==> config.mk <==
export PLATFORM = asap7
export DESIGN_NAME = muldiv_unit
export DESIGN_NICKNAME = d
export VERILOG_FILES = /design/src/rtl/muldiv_unit.sv
export SDC_FILE = /design/constraint.sdc
export NUM_CORES = 1
export LEC_CHECK = 0
export ABC_AREA = 1
export BUFFER_PORTS_ARGS = -buffer_cell BUFx2_ASAP7_75t_R
export CAP_MARGIN = 10
export CORE_MARGIN = 1.5
export CORE_UTILIZATION = 34
export CORNER = WC
export DETAILED_ROUTE_END_ITERATION = 6
export HOLD_SLACK_MARGIN = 2.0
export SKIP_CTS_REPAIR_TIMING = 1
export SYNTH_ARGS = -nofsm -noshare
export SYNTH_HDL_FRONTEND = slang
export SYNTH_SLANG_ARGS = --single-unit
==> constraint.sdc <==
# times in ps, capacitances in fF
create_clock -name clk -period 1241 [get_ports clk]
set_input_delay 248.2 -clock clk [delete_from_list [all_inputs] [get_ports clk]]
set_output_delay 248.2 -clock clk [all_outputs]
set_load 1 [all_outputs]
==> src/rtl/muldiv_unit.sv <==
// Iterative multiply/divide unit owning HI/LO: shift-add multiply and restoring
// divide over WIDTH iterations, with a final sign-fix cycle and MTHI/MTLO loads.
module muldiv_unit #(
  parameter int WIDTH = 32
) (
  input  logic             clk,
  input  logic             reset,
  input  logic             start,
  input  logic [1:0]       op,
  input  logic [WIDTH-1:0] srca,
  input  logic [WIDTH-1:0] srcb,
  input  logic             hiwen,
  input  logic             lowen,
  output logic [WIDTH-1:0] hi,
  output logic [WIDTH-1:0] lo,
  output logic             busy,
  output logic             done
);

  localparam int CNT_W = $clog2(WIDTH + 1);

  typedef enum logic [1:0] {
    S_IDLE   = 2'd0,
    S_CALC   = 2'd1,
    S_FINISH = 2'd2
  } state_t;

  state_t state_r, next_state_s;

  logic [CNT_W-1:0]   cnt_r;
  logic [2*WIDTH:0]   work_r, step_s;
  logic [WIDTH-1:0]   opb_r, srca_r, hi_r, lo_r;
  logic               op_div_r, sign_a_r, sign_b_r, busy_r, done_r;
  logic               sign_a_s, sign_b_s, ge_s;
  logic [WIDTH-1:0]   a_abs_s, b_abs_s, quo_s, rem_s, res_hi_s, res_lo_s;
  logic [WIDTH:0]     sum_s, shifted_s, diff_s;
  logic [2*WIDTH-1:0] prod_s;

  // State register
  always_ff @(posedge clk or posedge reset) begin
    if (reset) begin
      state_r <= S_IDLE;
    end else begin
      state_r <= next_state_s;
    end
  end

  // Next-state logic
  always_comb begin
    next_state_s = state_r;
    case (state_r)
      S_IDLE: begin
        if (start) begin
          next_state_s = S_CALC;
        end else begin
          next_state_s = S_IDLE;
        end
      end
      S_CALC: begin
        if (cnt_r == CNT_W'(WIDTH - 1)) begin
          next_state_s = S_FINISH;
        end else begin
          next_state_s = S_CALC;
        end
      end
      S_FINISH: next_state_s = S_IDLE;
      default:  next_state_s = S_IDLE;
    endcase
  end

  // Operand magnitudes; only signed ops (op[0]==0) look at the sign bits
  always_comb begin
    sign_a_s = ~op[0] & srca[WIDTH-1];
    sign_b_s = ~op[0] & srcb[WIDTH-1];
    a_abs_s  = sign_a_s ? -srca : srca;
    b_abs_s  = sign_b_s ? -srcb : srcb;
  end

  // One iteration: work_r holds {upper acc/remainder, multiplier/quotient bits}
  always_comb begin
    sum_s     = work_r[0] ? (work_r[2*WIDTH:WIDTH] + {1'b0, opb_r}) : work_r[2*WIDTH:WIDTH];
    shifted_s = {work_r[2*WIDTH-1:WIDTH], work_r[WIDTH-1]};
    ge_s      = (shifted_s >= {1'b0, opb_r});
    diff_s    = shifted_s - {1'b0, opb_r};
    if (op_div_r) begin
      if (ge_s) begin
        step_s = {diff_s, work_r[WIDTH-2:0], 1'b1};
      end else begin
        step_s = {shifted_s, work_r[WIDTH-2:0], 1'b0};
      end
    end else begin
      step_s = {1'b0, sum_s, work_r[WIDTH-1:1]};
    end
  end

  // Sign fix and divide-by-zero handling; most-negative / -1 falls out naturally
  always_comb begin
    quo_s = work_r[WIDTH-1:0];
    rem_s = work_r[2*WIDTH-1:WIDTH];
    if (sign_a_r ^ sign_b_r) begin
      prod_s = -work_r[2*WIDTH-1:0];
    end else begin
      prod_s = work_r[2*WIDTH-1:0];
    end
    if (!op_div_r) begin
      res_hi_s = prod_s[2*WIDTH-1:WIDTH];
      res_lo_s = prod_s[WIDTH-1:0];
    end else if (opb_r == '0) begin
      res_hi_s = srca_r;
      res_lo_s = '1;
    end else begin
      res_lo_s = (sign_a_r ^ sign_b_r) ? -quo_s : quo_s;
      res_hi_s = sign_a_r ? -rem_s : rem_s;
    end
  end

  // Datapath, HI/LO and status registers
  always_ff @(posedge clk or posedge reset) begin
    if (reset) begin
      cnt_r    <= '0;
      work_r   <= '0;
      opb_r    <= '0;
      srca_r   <= '0;
      op_div_r <= 1'b0;
      sign_a_r <= 1'b0;
      sign_b_r <= 1'b0;
      hi_r     <= '0;
      lo_r     <= '0;
      busy_r   <= 1'b0;
      done_r   <= 1'b0;
    end else begin
      busy_r <= (next_state_s != S_IDLE);
      done_r <= (state_r == S_FINISH);
      case (state_r)
        S_IDLE: begin
          if (start) begin
            op_div_r <= op[1];
            sign_a_r <= sign_a_s;
            sign_b_r <= sign_b_s;
            srca_r   <= srca;
            opb_r    <= b_abs_s;
            work_r   <= {{(WIDTH + 1){1'b0}}, a_abs_s};
            cnt_r    <= '0;
          end else begin
            if (hiwen) begin
              hi_r <= srca;
            end
            if (lowen) begin
              lo_r <= srca;
            end
          end
        end
        S_CALC: begin
          work_r <= step_s;
          cnt_r  <= cnt_r + CNT_W'(1);
        end
        S_FINISH: begin
          hi_r <= res_hi_s;
          lo_r <= res_lo_s;
        end
        default: begin
        end
      endcase
    end
  end

  assign hi   = hi_r;
  assign lo   = lo_r;
  assign busy = busy_r;
  assign done = done_r;

endmodule
==> impl_results.md, run 1 <==
- Post-route ant nets: 0
- CTS clk-pin slew, worst paths: 21 ps
- Synth area leaders: DFFASRHQNx1, AOI21x1, NAND2x1
- Setup CP Type: reg -> reg
- Clock sinks: 206
- Post-synth top area cell: DFFASRHQNx1
- Synth Flop Type: DFFASRHQNx1
- Crit start category: flop
- Fin crit share: 66.1%
- Die width: 35.1 um
- Remaining DRCs: 0
- CTS Buf Count: 16
- Seq cells post-synth: 206
- Worst path max stage delay: 170 ps
- Port-buffer cells: 136
- Max Cap Viol: 0
- GRT overflow: 0
- Yosys cell types: 46
- Critical Path AT: 901 ps
- CTS H-tree depth: 1
- Starting DRT DRC Count: 462
- Fill cells: 5303
- Initial Util: 34.3%
- Sum Neg Setup Slack: 0 ps
- Clock Latency Late Sink: 124 ps
- Final hold vios: 0
- Final RePlAce weighted congestion: 0.615
- Drt pass-1 iters: 5
- Worst vdd ir: 0.00176 V
- Area of the die: 1230 um^2
- DP Area: 367 um^2
- Total GRT Usage: 9.49%
- Synth top area share: 22.3%
- Final Cell Area: 374 um^2
- Cell Pwr Density: 5580 nW/um^2
- Final Skew: 11.2 ps
- Avg WL per Cell: 2.84 um
- RSZ-0062 raised after global routing: no
- # nets final: 3321
- CTS tree: done
- Final WL: 10100 um
- Crit path cell chain: INVx1 > NOR2x1 > AOI21x1 > AOI21x1 > OAI21x1 > OAI21x1 > NAND3x2 > INVx4 > NAND2x1 > AOI21x1 > OAI22x1
- Slew HR: 16.1%
- Fmax: 1220 MHz
- Hold Crit Class: reg -> reg
- Routed vias: 27445
- # IOs: 137
- Synth warn: 1
- Worst Path Required: 1323 ps
- Synth Cell Area: 351 um^2
- Max clock buf depth: 3
- Pin count of the biggest net entering global routing: 85
- Wire length of the first global-routing pass: 14500 um
- Sequential cell area fraction in the yosys report: 22.3%
- Final setup viols: 0
- Synthesized instance count: 3037
- Via/cell ratio: 7.72
- Static Leakage: 3.52 uW
- Average size of a mapped cell: 0.116 um^2
- Slowest CP cell: DFFASRHQNx1
- Worst setup EP type: flop
- Top cell by count, worst path: AOI21x1
- Row count: 118
- CP Max Fanout: 31
- Inserted Diodes: 0
- Clock root buffer: BUFx8
- HPWL after DPL: 8170 um
- Share of post-route cells with drive strength above 1: 23.5%
- Slew of the pin with the lowest slew margin: 269 ps
- Die height: 35.1 um
- Async SR Flop Fraction: 100%
- Outcome: finished, final reports clean
- Slew Viols, Final: 0
- Vias in the first global route: 23316
- Core Area: 1020 um^2
- Area Overhead vs Synth: 6.60%
- Fin crit period: 820 ps
[cells by family (layout without fill, tap and decap cells)]
group           count (synthesis)  count (layout)  share of synthesized area [%]
xor+xnor                      221             221                           10.1
compound gates                988             988                           30.7
buf+inv                       605             621                           9.67
flops                         206             206                           22.3
simple gates                 1004            1004                           26.7
fa+ha+maj                      12              12                          0.490
other cells                     1             206                         0.0125
[report_power, final]
part	internal, uW	total [uW]	switching, uW
clock network	83.7	146	62.3
registers	251	388	137
logic	684	1550	864
[per-layer routing]
layer  track usage, %  part of all wire (%)  routed length [um]  vias up
M1                  -                     -                   -    10072
M2               24.3                    41                4130    15653
M3               18.9                    47                4790     1602
M4               1.59                   9.5                 957      116
M5               1.34                   2.2                 221        2
M6                  0                 0.020                   2        0
M7                  0                     0                   0        -
[synth_stat cells, types with 2 or more instances]
cell	count
AND2x2	100
AND3x1	72
AND4x1	39
AND5x1	2
AO21x1	271
AO22x1	2
AO32x1	5
AOI21x1	298
AOI22x1	18
BUFx2	150
BUFx3	25
BUFx4f	10
BUFx6f	7
DFFASRHQNx1	206
FAx1	2
INVx1	397
INVx2	11
INVx3	2
MAJx2	10
NAND2x1	319
NAND2x2	14
NAND3x1	36
NAND3x2	2
NOR2x1	318
NOR2x2	7
NOR3x1	13
OA211x2	5
OA21x2	113
OA22x2	33
OAI21x1	229
OAI22x1	11
OR2x2	25
OR3x1	51
OR4x1	3
OR5x1	2
XNOR2x2	53
XOR2x2	167
[stage by stage]
stage                     hold WS [ps]  total power, uW  std cells  utilization [%]  setup WS [ps]
final                              101             2090       3554             36.6            421
after detailed placement           102             1930       3524             35.9            429
after global routing               104             2170       3554             36.6            391
after CTS                          102             2070       3552             36.5            432
after floorplan                   97.1             1730       3242                -            509
after global placement             101             1920       3524             35.9            434
[final cells by class]
type                            instances  area (um^2)  area share [%]
Clock buffer                           25         6.33            1.69
Clock inverter                          3        0.496           0.133
Inverter                              411         18.5            4.95
Multi-Input combinational cell       2225          239            63.9
Sequential cell                       206         78.1            20.9
Tap cell                              296         8.63            2.31
Tie cell                              206         9.01            2.41
Timing Repair Buffer                  182         14.1            3.78
[sequential cells by signal (all words and copies together), names as in the netlist, 2 cells and up]
signal / cells
srca_r: 32
hi: 32
lo: 32
cnt_r: 6
opb_r: 32
work_r: 65
state_r: 2
[worst max-delay path, delay by kind of cell (launching register included)]
kind                   cells  cell delay, ps
and+or+nand+nor            3             176
AOI/OAI and AO/OA          6             179
buffers and inverters      2             215
DFF                        1             170
[cell usage in the layout, fill, tap and decap left out, types with 53 or more instances in the layout]
cell	count
AND2x2	100
TIEHIx1	206
INVx1	388
NOR2x1	318
AND3x1	72
OA21x2	113
XOR2x2	167
AO21x1	270
NAND2x1	319
AOI21x1	298
XNOR2x2	53
BUFx2	172
OAI21x1	229
DFFASRHQNx1	206
[worst paths after layout]
path	startpoint	to	slack, ps	depth (start not counted)
worst max-delay path	work_r[44]$_DFFE_PP0P_	work_r[35]$_DFFE_PP0P_	421	11
max in group asynchronous	reset	lo[25]$_DFFE_PP0P_	879	3
min in group asynchronous	reset	work_r[61]$_DFFE_PP0P_	150	2
worst min-delay path	cnt_r[0]$_DFFE_PP0P_	cnt_r[0]$_DFFE_PP0P_	101	1
worst min register to register	cnt_r[0]$_DFFE_PP0P_	cnt_r[0]$_DFFE_PP0P_	101	1
worst max register to register	work_r[44]$_DFFE_PP0P_	work_r[35]$_DFFE_PP0P_	421	11
Note: power is estimated with default switching activity, not from simulation.
==> run 2: changes to the inputs <==
==> constraint.sdc (replaced) <==
# times in ps, capacitances in fF
create_clock -name clk -period 803 [get_ports clk]
set_input_delay 160.6 -clock clk [delete_from_list [all_inputs] [get_ports clk]]
set_output_delay 160.6 -clock clk [all_outputs]
set_load 1 [all_outputs]
==> run 2 against run 1 <==
Sequential share of layout area down 0.20 points. Combinational power up 60%. Highest routed layer is now M5. Register-to-register slack worse by 300 ps.
==> impl_results.md, run 2 (synthesis results as in run 1) <==
- Vias in the first global route: 23937 (+2.7%)
- CTS Buf Count: 16 (unchanged)
- Reg2reg path depth: 13 (+2)
- DP Worst Slack: 139 ps (-290 ps)
- Fmax: 1470 MHz (+20%)
- Drt pass-1 iters: 4 (-1)
- Hold Path End: op_div_r$_DFFE_PP0P_
- # nets final: 3378 (+1.7%)
- Via/cell ratio: 7.64 (-1.0%)
- Cell Pwr Density: 8580 nW/um^2 (+54%)
- Remaining DRCs: 0 (unchanged)
- Post-route setup slack: 120 ps (-301 ps)
- Max Cap Viol: 0 (unchanged)
- Most common cell after layout, fill and taps aside: INVx1
- Outcome: finished, final reports clean
- Slew Viols, Final: 0 (unchanged)
- Max FFs per register: 65 (unchanged)
- Die height: 35.1 um (unchanged)
- Slew of the pin with the lowest slew margin: 259 ps (-9.13 ps)
- Hold Crit Class: in -> reg
- Core Area: 1020 um^2 (unchanged)
- RSZ-0062 raised after global routing: no
- Worst vdd ir: 0.00317 V (+80%)
- Worst setup EP type: flop
- Tot Pwr: 3240 uW (+55%)
- HPWL after DPL: 8520 um (+4.2%)
- Final hold vios: 0 (unchanged)
- Worst Hold Depth: 2 (+1)
- R2r endpoint: work_r[62]$_DFFE_PP0P_
- Inserted Diodes: 0 (unchanged)
- Total GRT Usage: 10.0% (+0.54 points)
- CTS tree: done
- Routed vias: 27603 (+0.58%)
- Most frequent cells in the layout: INVx1, NAND2x1, NOR2x1
- Reg-to-reg setup timing slack: 120 ps (-301 ps)
- CTS clk-pin slew, worst paths: 24 ps (+3 ps)
- Avg WL per Cell: 2.93 um (+3.1%)
- GRT overflow: 0 (unchanged)
- Static Leakage: 3.54 uW (+0.78%)
- Die width: 35.1 um (unchanged)
- Post-route ant nets: 0 (unchanged)
- Fin crit share: 85.0% (+19 points)
- Clock Latency Late Sink: 129 ps (+5 ps)
- Worst R2R Start: work_r[59]$_DFFE_PP0P_
- Pin count of the biggest net entering global routing: 80 (-5.9%)
- Final setup viols: 0 (unchanged)
- Hold path start: op[1]
- Crit start category: flop
- CP Max Fanout: 30 (-3.2%)
- Worst Path Required: 885 ps (-438 ps)
- Area of the die: 1230 um^2 (unchanged)
- Setup CP Type: reg -> reg
- Wire length of the first global-routing pass: 15200 um (+4.7%)
- Fin crit period: 683 ps (-137 ps)
- Clock root buffer: BUFx8
- Hold Slack: 68.0 ps (-33.5 ps)
- Initial Util: 34.3% (unchanged)
- Final RePlAce weighted congestion: 0.638 (+3.8%)
- Area Overhead vs Synth: 7.63%
- Max clock buf depth: 3 (unchanged)
- Sum Neg Setup Slack: 0 ps (unchanged)
- Starting DRT DRC Count: 507 (+9.7%)
- Final Skew: 14.3 ps (+3.10 ps)
- Largest Register: work_r
- Row count: 118 (unchanged)
- Critical Path AT: 764 ps (-137 ps)
- Port-buffer cells: 136 (unchanged)
- # IOs: 137 (unchanged)
- Clock sinks: 206 (unchanged)
- Final WL: 10600 um (+4.7%)
- Share of post-route cells with drive strength above 1: 24.8% (+1.3 points)
- Slew HR: 18.9% (+2.9 points)
- CTS H-tree depth: 1 (unchanged)
run 2: worst max-delay path, cell delays in order, from the launching register on:
cell and delay, ps:
DFFASRHQNx1 138, XNOR2x2 79, INVx1 25, NOR2x1 33, NAND2x1 36, INVx1 21
AOI21x1 23, OAI21x1 32, INVx2 28, NAND3x2 28, BUFx5 77, NAND3x1 51
AOI21x1 24, OAI21x1 20
run 2: how the worst max path moves through the flow:
| stage | slack, ps | endpoint | cells past startpoint | start |
|---|---|---|---|---|
| after global placement | 148 | work_r[62]$_DFFE_PP0P_ | 13 | opb_r[30]$_DFFE_PP0P_ |
| after CTS | 133 | work_r[53]$_DFFE_PP0P_ | 13 | opb_r[30]$_DFFE_PP0P_ |
| final | 120 | work_r[62]$_DFFE_PP0P_ | 13 | work_r[59]$_DFFE_PP0P_ |
| after global routing | 102 | work_r[52]$_DFFE_PP0P_ | 12 | work_r[57]$_DFFE_PP0P_ |
| after detailed placement | 139 | work_r[62]$_DFFE_PP0P_ | 13 | opb_r[30]$_DFFE_PP0P_ |
| after floorplan | 159 | busy$_DFF_PP0_ | 1 | reset |
run 2: metrics by stage:
stage	cells	instance area, um^2	util, %
floorplan	3242	360	-
global placement	3583	371	36.3
detailed placement	3583	371	36.3
CTS	3611	378	37.0
global route	3611	378	37.0
finish	3611	378	37.0
run 2: final cells by class:
class                      count  area [um^2]
fill                        5294          644
multi-input combinational   2225          239
sequential                   206         78.1
inverter                     411         18.5
timing repair buffer         239         18.0
tie                          206         9.01
tap                          296         8.63
clock buffer                  20         5.34
clock inverter                 8         1.24
run 2: metal layers:
metal  up-vias  global-route usage (%)  routed length, um
M6           0                       0                  0
M7           -                       0                  0
M3        1655                    20.0               5020
M1       10187                       -                  -
M4          99                    2.73               1160
M5           0                    1.16                182
M2       15662                    24.9               4210
run 2: power breakdown:
group	switching (uW)	internal, uW
registers	154	388
clock network	103	113
logic	1410	1070
total	1670	1570
==> run 3: changes to the inputs <==
==> constraint.sdc (replaced) <==
# times in ps, capacitances in fF
create_clock -name clk -period 630 [get_ports clk]
set_input_delay 126 -clock clk [delete_from_list [all_inputs] [get_ports clk]]
set_output_delay 126 -clock clk [all_outputs]
set_load 1 [all_outputs]
==> run 3 against run 2 <==
Wire length is 3.4% higher. First-iteration DRC count is 6.1% higher. Sequential power is 16% higher. Non-clock buffer count is 98 higher. Critical path type unchanged. Highest routed layer unchanged.
==> impl_results.md, run 3 (synthesis results as in run 1) <==
- Outcome: finished, final reports clean
- # IOs: 137 (unchanged)
- Hold Crit Class: in -> async
- Max Cap Viol: 0 (unchanged)
- Setup CP Type: reg -> reg
- Slew HR: 21.6% (+2.6 points)
- Max clock buf depth: 3 (unchanged)
- CTS Buf Count: 16 (unchanged)
- Clock Latency Late Sink: 128 ps (about the same)
- Starting DRT DRC Count: 538 (+6.1%)
- Port-buffer cells: 136 (unchanged)
- Fin cells: 3708 (+2.7%)
- Worst vdd ir: 0.00474 V (+50%)
- Worst R2R Start: opb_r[23]$_DFFE_PP0P_
- Worst setup EP type: flop
- CTS tree: done
- Remaining DRCs: 0 (unchanged)
- Reg2reg path depth: 12 (-1)
- Clock sinks: 206 (unchanged)
- Inserted Diodes: 0 (unchanged)
- Largest Register: work_r
- Fmax: 1620 MHz (+11%)
- Routed vias: 28327 (+2.6%)
- Reg-to-reg setup timing slack: 14 ps (-106 ps)
- Initial Util: 34.3% (unchanged)
- Final hold vios: 0 (unchanged)
- # nets final: 3476 (+2.9%)
- Max FFs per register: 65 (unchanged)
- Die width: 35.1 um (unchanged)
- Total GRT Usage: 10.3% (+0.30 points)
- Static Leakage: 3.72 uW (+4.9%)
- Hold Slack: 31.5 ps (-36.5 ps)
- Crit start category: flop
- Drt pass-1 iters: 4 (unchanged)
- Final RePlAce weighted congestion: 0.617 (-3.4%)
- Dpl cells: 3681 (+2.7%)
- Die height: 35.1 um (unchanged)
- Fin crit share: 97.7% (+13 points)
- Area Overhead vs Synth: 10.0%
- Switching Fraction: 51.1% (-0.37 points)
- Pin count of the biggest net entering global routing: 65 (-19%)
- CTS clk-pin slew, worst paths: 24 ps (about the same)
- Critical Path AT: 701 ps (-64 ps)
- CP Max Fanout: 31 (+3.3%)
- Row count: 118 (unchanged)
- NetSw: 2150 uW (+29%)
- HPWL after DPL: 8870 um (+4.2%)
- Clock root buffer: BUFx8
- Final setup viols: 0 (unchanged)
- Internal: 2060 uW (+31%)
- Sum Neg Setup Slack: 0 ps (unchanged)
- Slew Viols, Final: 0 (unchanged)
- Area of the die: 1230 um^2 (unchanged)
- Clk network pwr share: 6.7% (about the same)
- Fin crit period: 616 ps (-67.0 ps)
- Fill cells: 5290 (-0.076%)
- Wire length of the first global-routing pass: 15600 um (+2.5%)
- Avg WL per Cell: 2.95 um (+0.68%)
- Sequential power share: 14.9% (-1.8 points)
- Via/cell ratio: 7.64 (about the same)
- R2r endpoint: work_r[35]$_DFFE_PP0P_
- Util after Layout: 37.8% (+0.83 points)
- Vias in the first global route: 24093 (+0.65%)
- Most frequent cells in the layout: INVx1, NAND2x1, NOR2x1
- Final Skew: 13.6 ps (-0.771 ps)
- Final WL: 10900 um (+3.4%)
- Core Area: 1020 um^2 (unchanged)
- Gate power share: 78.4% (+1.8 points)
- GRT overflow: 0 (unchanged)
- Share of post-route cells with drive strength above 1: 27.0% (+2.2 points)
- RSZ-0062 raised after global routing: no
- Post-route ant nets: 0 (unchanged)
- CTS H-tree depth: 1 (unchanged)
- Worst Path Required: 715 ps (-170 ps)
- Cell Pwr Density: 10900 nW/um^2 (+27%)
- Most common cell after layout, fill and taps aside: INVx1
- Slew of the pin with the lowest slew margin: 251 ps (-8.39 ps)
## run 3: worst max-delay path: stages (launching register included)
cell	delay, ps
DFFASRHQNx1	108
BUFx2	74
INVx1	29
MAJx2	50
OAI21x1	15
AOI21x1	25
OAI21x1	35
INVx2	27
NAND3x2	35
INVx4	71
NAND2x1	41
AOI21x1	21
OAI22x1	26
## run 3: layer usage
metal	up-vias	GRT usage (%)	wire [um]
M2	16015	26.0	4310
M6	0	0	0
M7	-	0	0
M5	0	1.04	166
M4	99	2.72	1310
M1	10380	-	-
M3	1833	20.4	5150
## run 3: per-stage QoR
stage	setup WS, ps	instance area (um^2)	power, uW
6_report	14.5	386	4220
5_1_grt	3.61	386	4380
4_1_cts	14.7	386	4200
3_5_place_dp	20.6	380	3910
3_3_place_gp	16.7	380	3900
2_1_floorplan	20.2	360	3410
## run 3: worst max-delay path by stage
stage,start,end,depth (start not counted)
after global routing,work_r[31]$_DFFE_PP0P_,work_r[35]$_DFFE_PP0P_,13
final,opb_r[23]$_DFFE_PP0P_,work_r[35]$_DFFE_PP0P_,12
after floorplan,reset,busy$_DFF_PP0_,1
after global placement,opb_r[1]$_DFFE_PP0P_,work_r[35]$_DFFE_PP0P_,12
after CTS,opb_r[1]$_DFFE_PP0P_,work_r[35]$_DFFE_PP0P_,12
after detailed placement,opb_r[1]$_DFFE_PP0P_,work_r[35]$_DFFE_PP0P_,12
## run 3: power by group through the flow
stage / Sequential [uW] / Clock, uW / Combinational [uW]
floorplan: 590 / 0 / 2820
global placement: 630 / 0 / 3270
detailed placement: 631 / 0 / 3280
CTS: 626 / 285 / 3290
global route: 637 / 295 / 3450
finish: 629 / 284 / 3300
## run 3: final cells by class
class	count	area [um^2]	share of cell area (%)
clock buffers	22	5.74	1.49
clock inverters	5	0.758	0.196
inverters	411	18.5	4.80
multi-input cells	2225	239	61.9
flip-flops and latches	206	78.1	20.2
well taps	296	8.63	2.24
tie cells	206	9.01	2.33
repair buffers	337	26.5	6.87
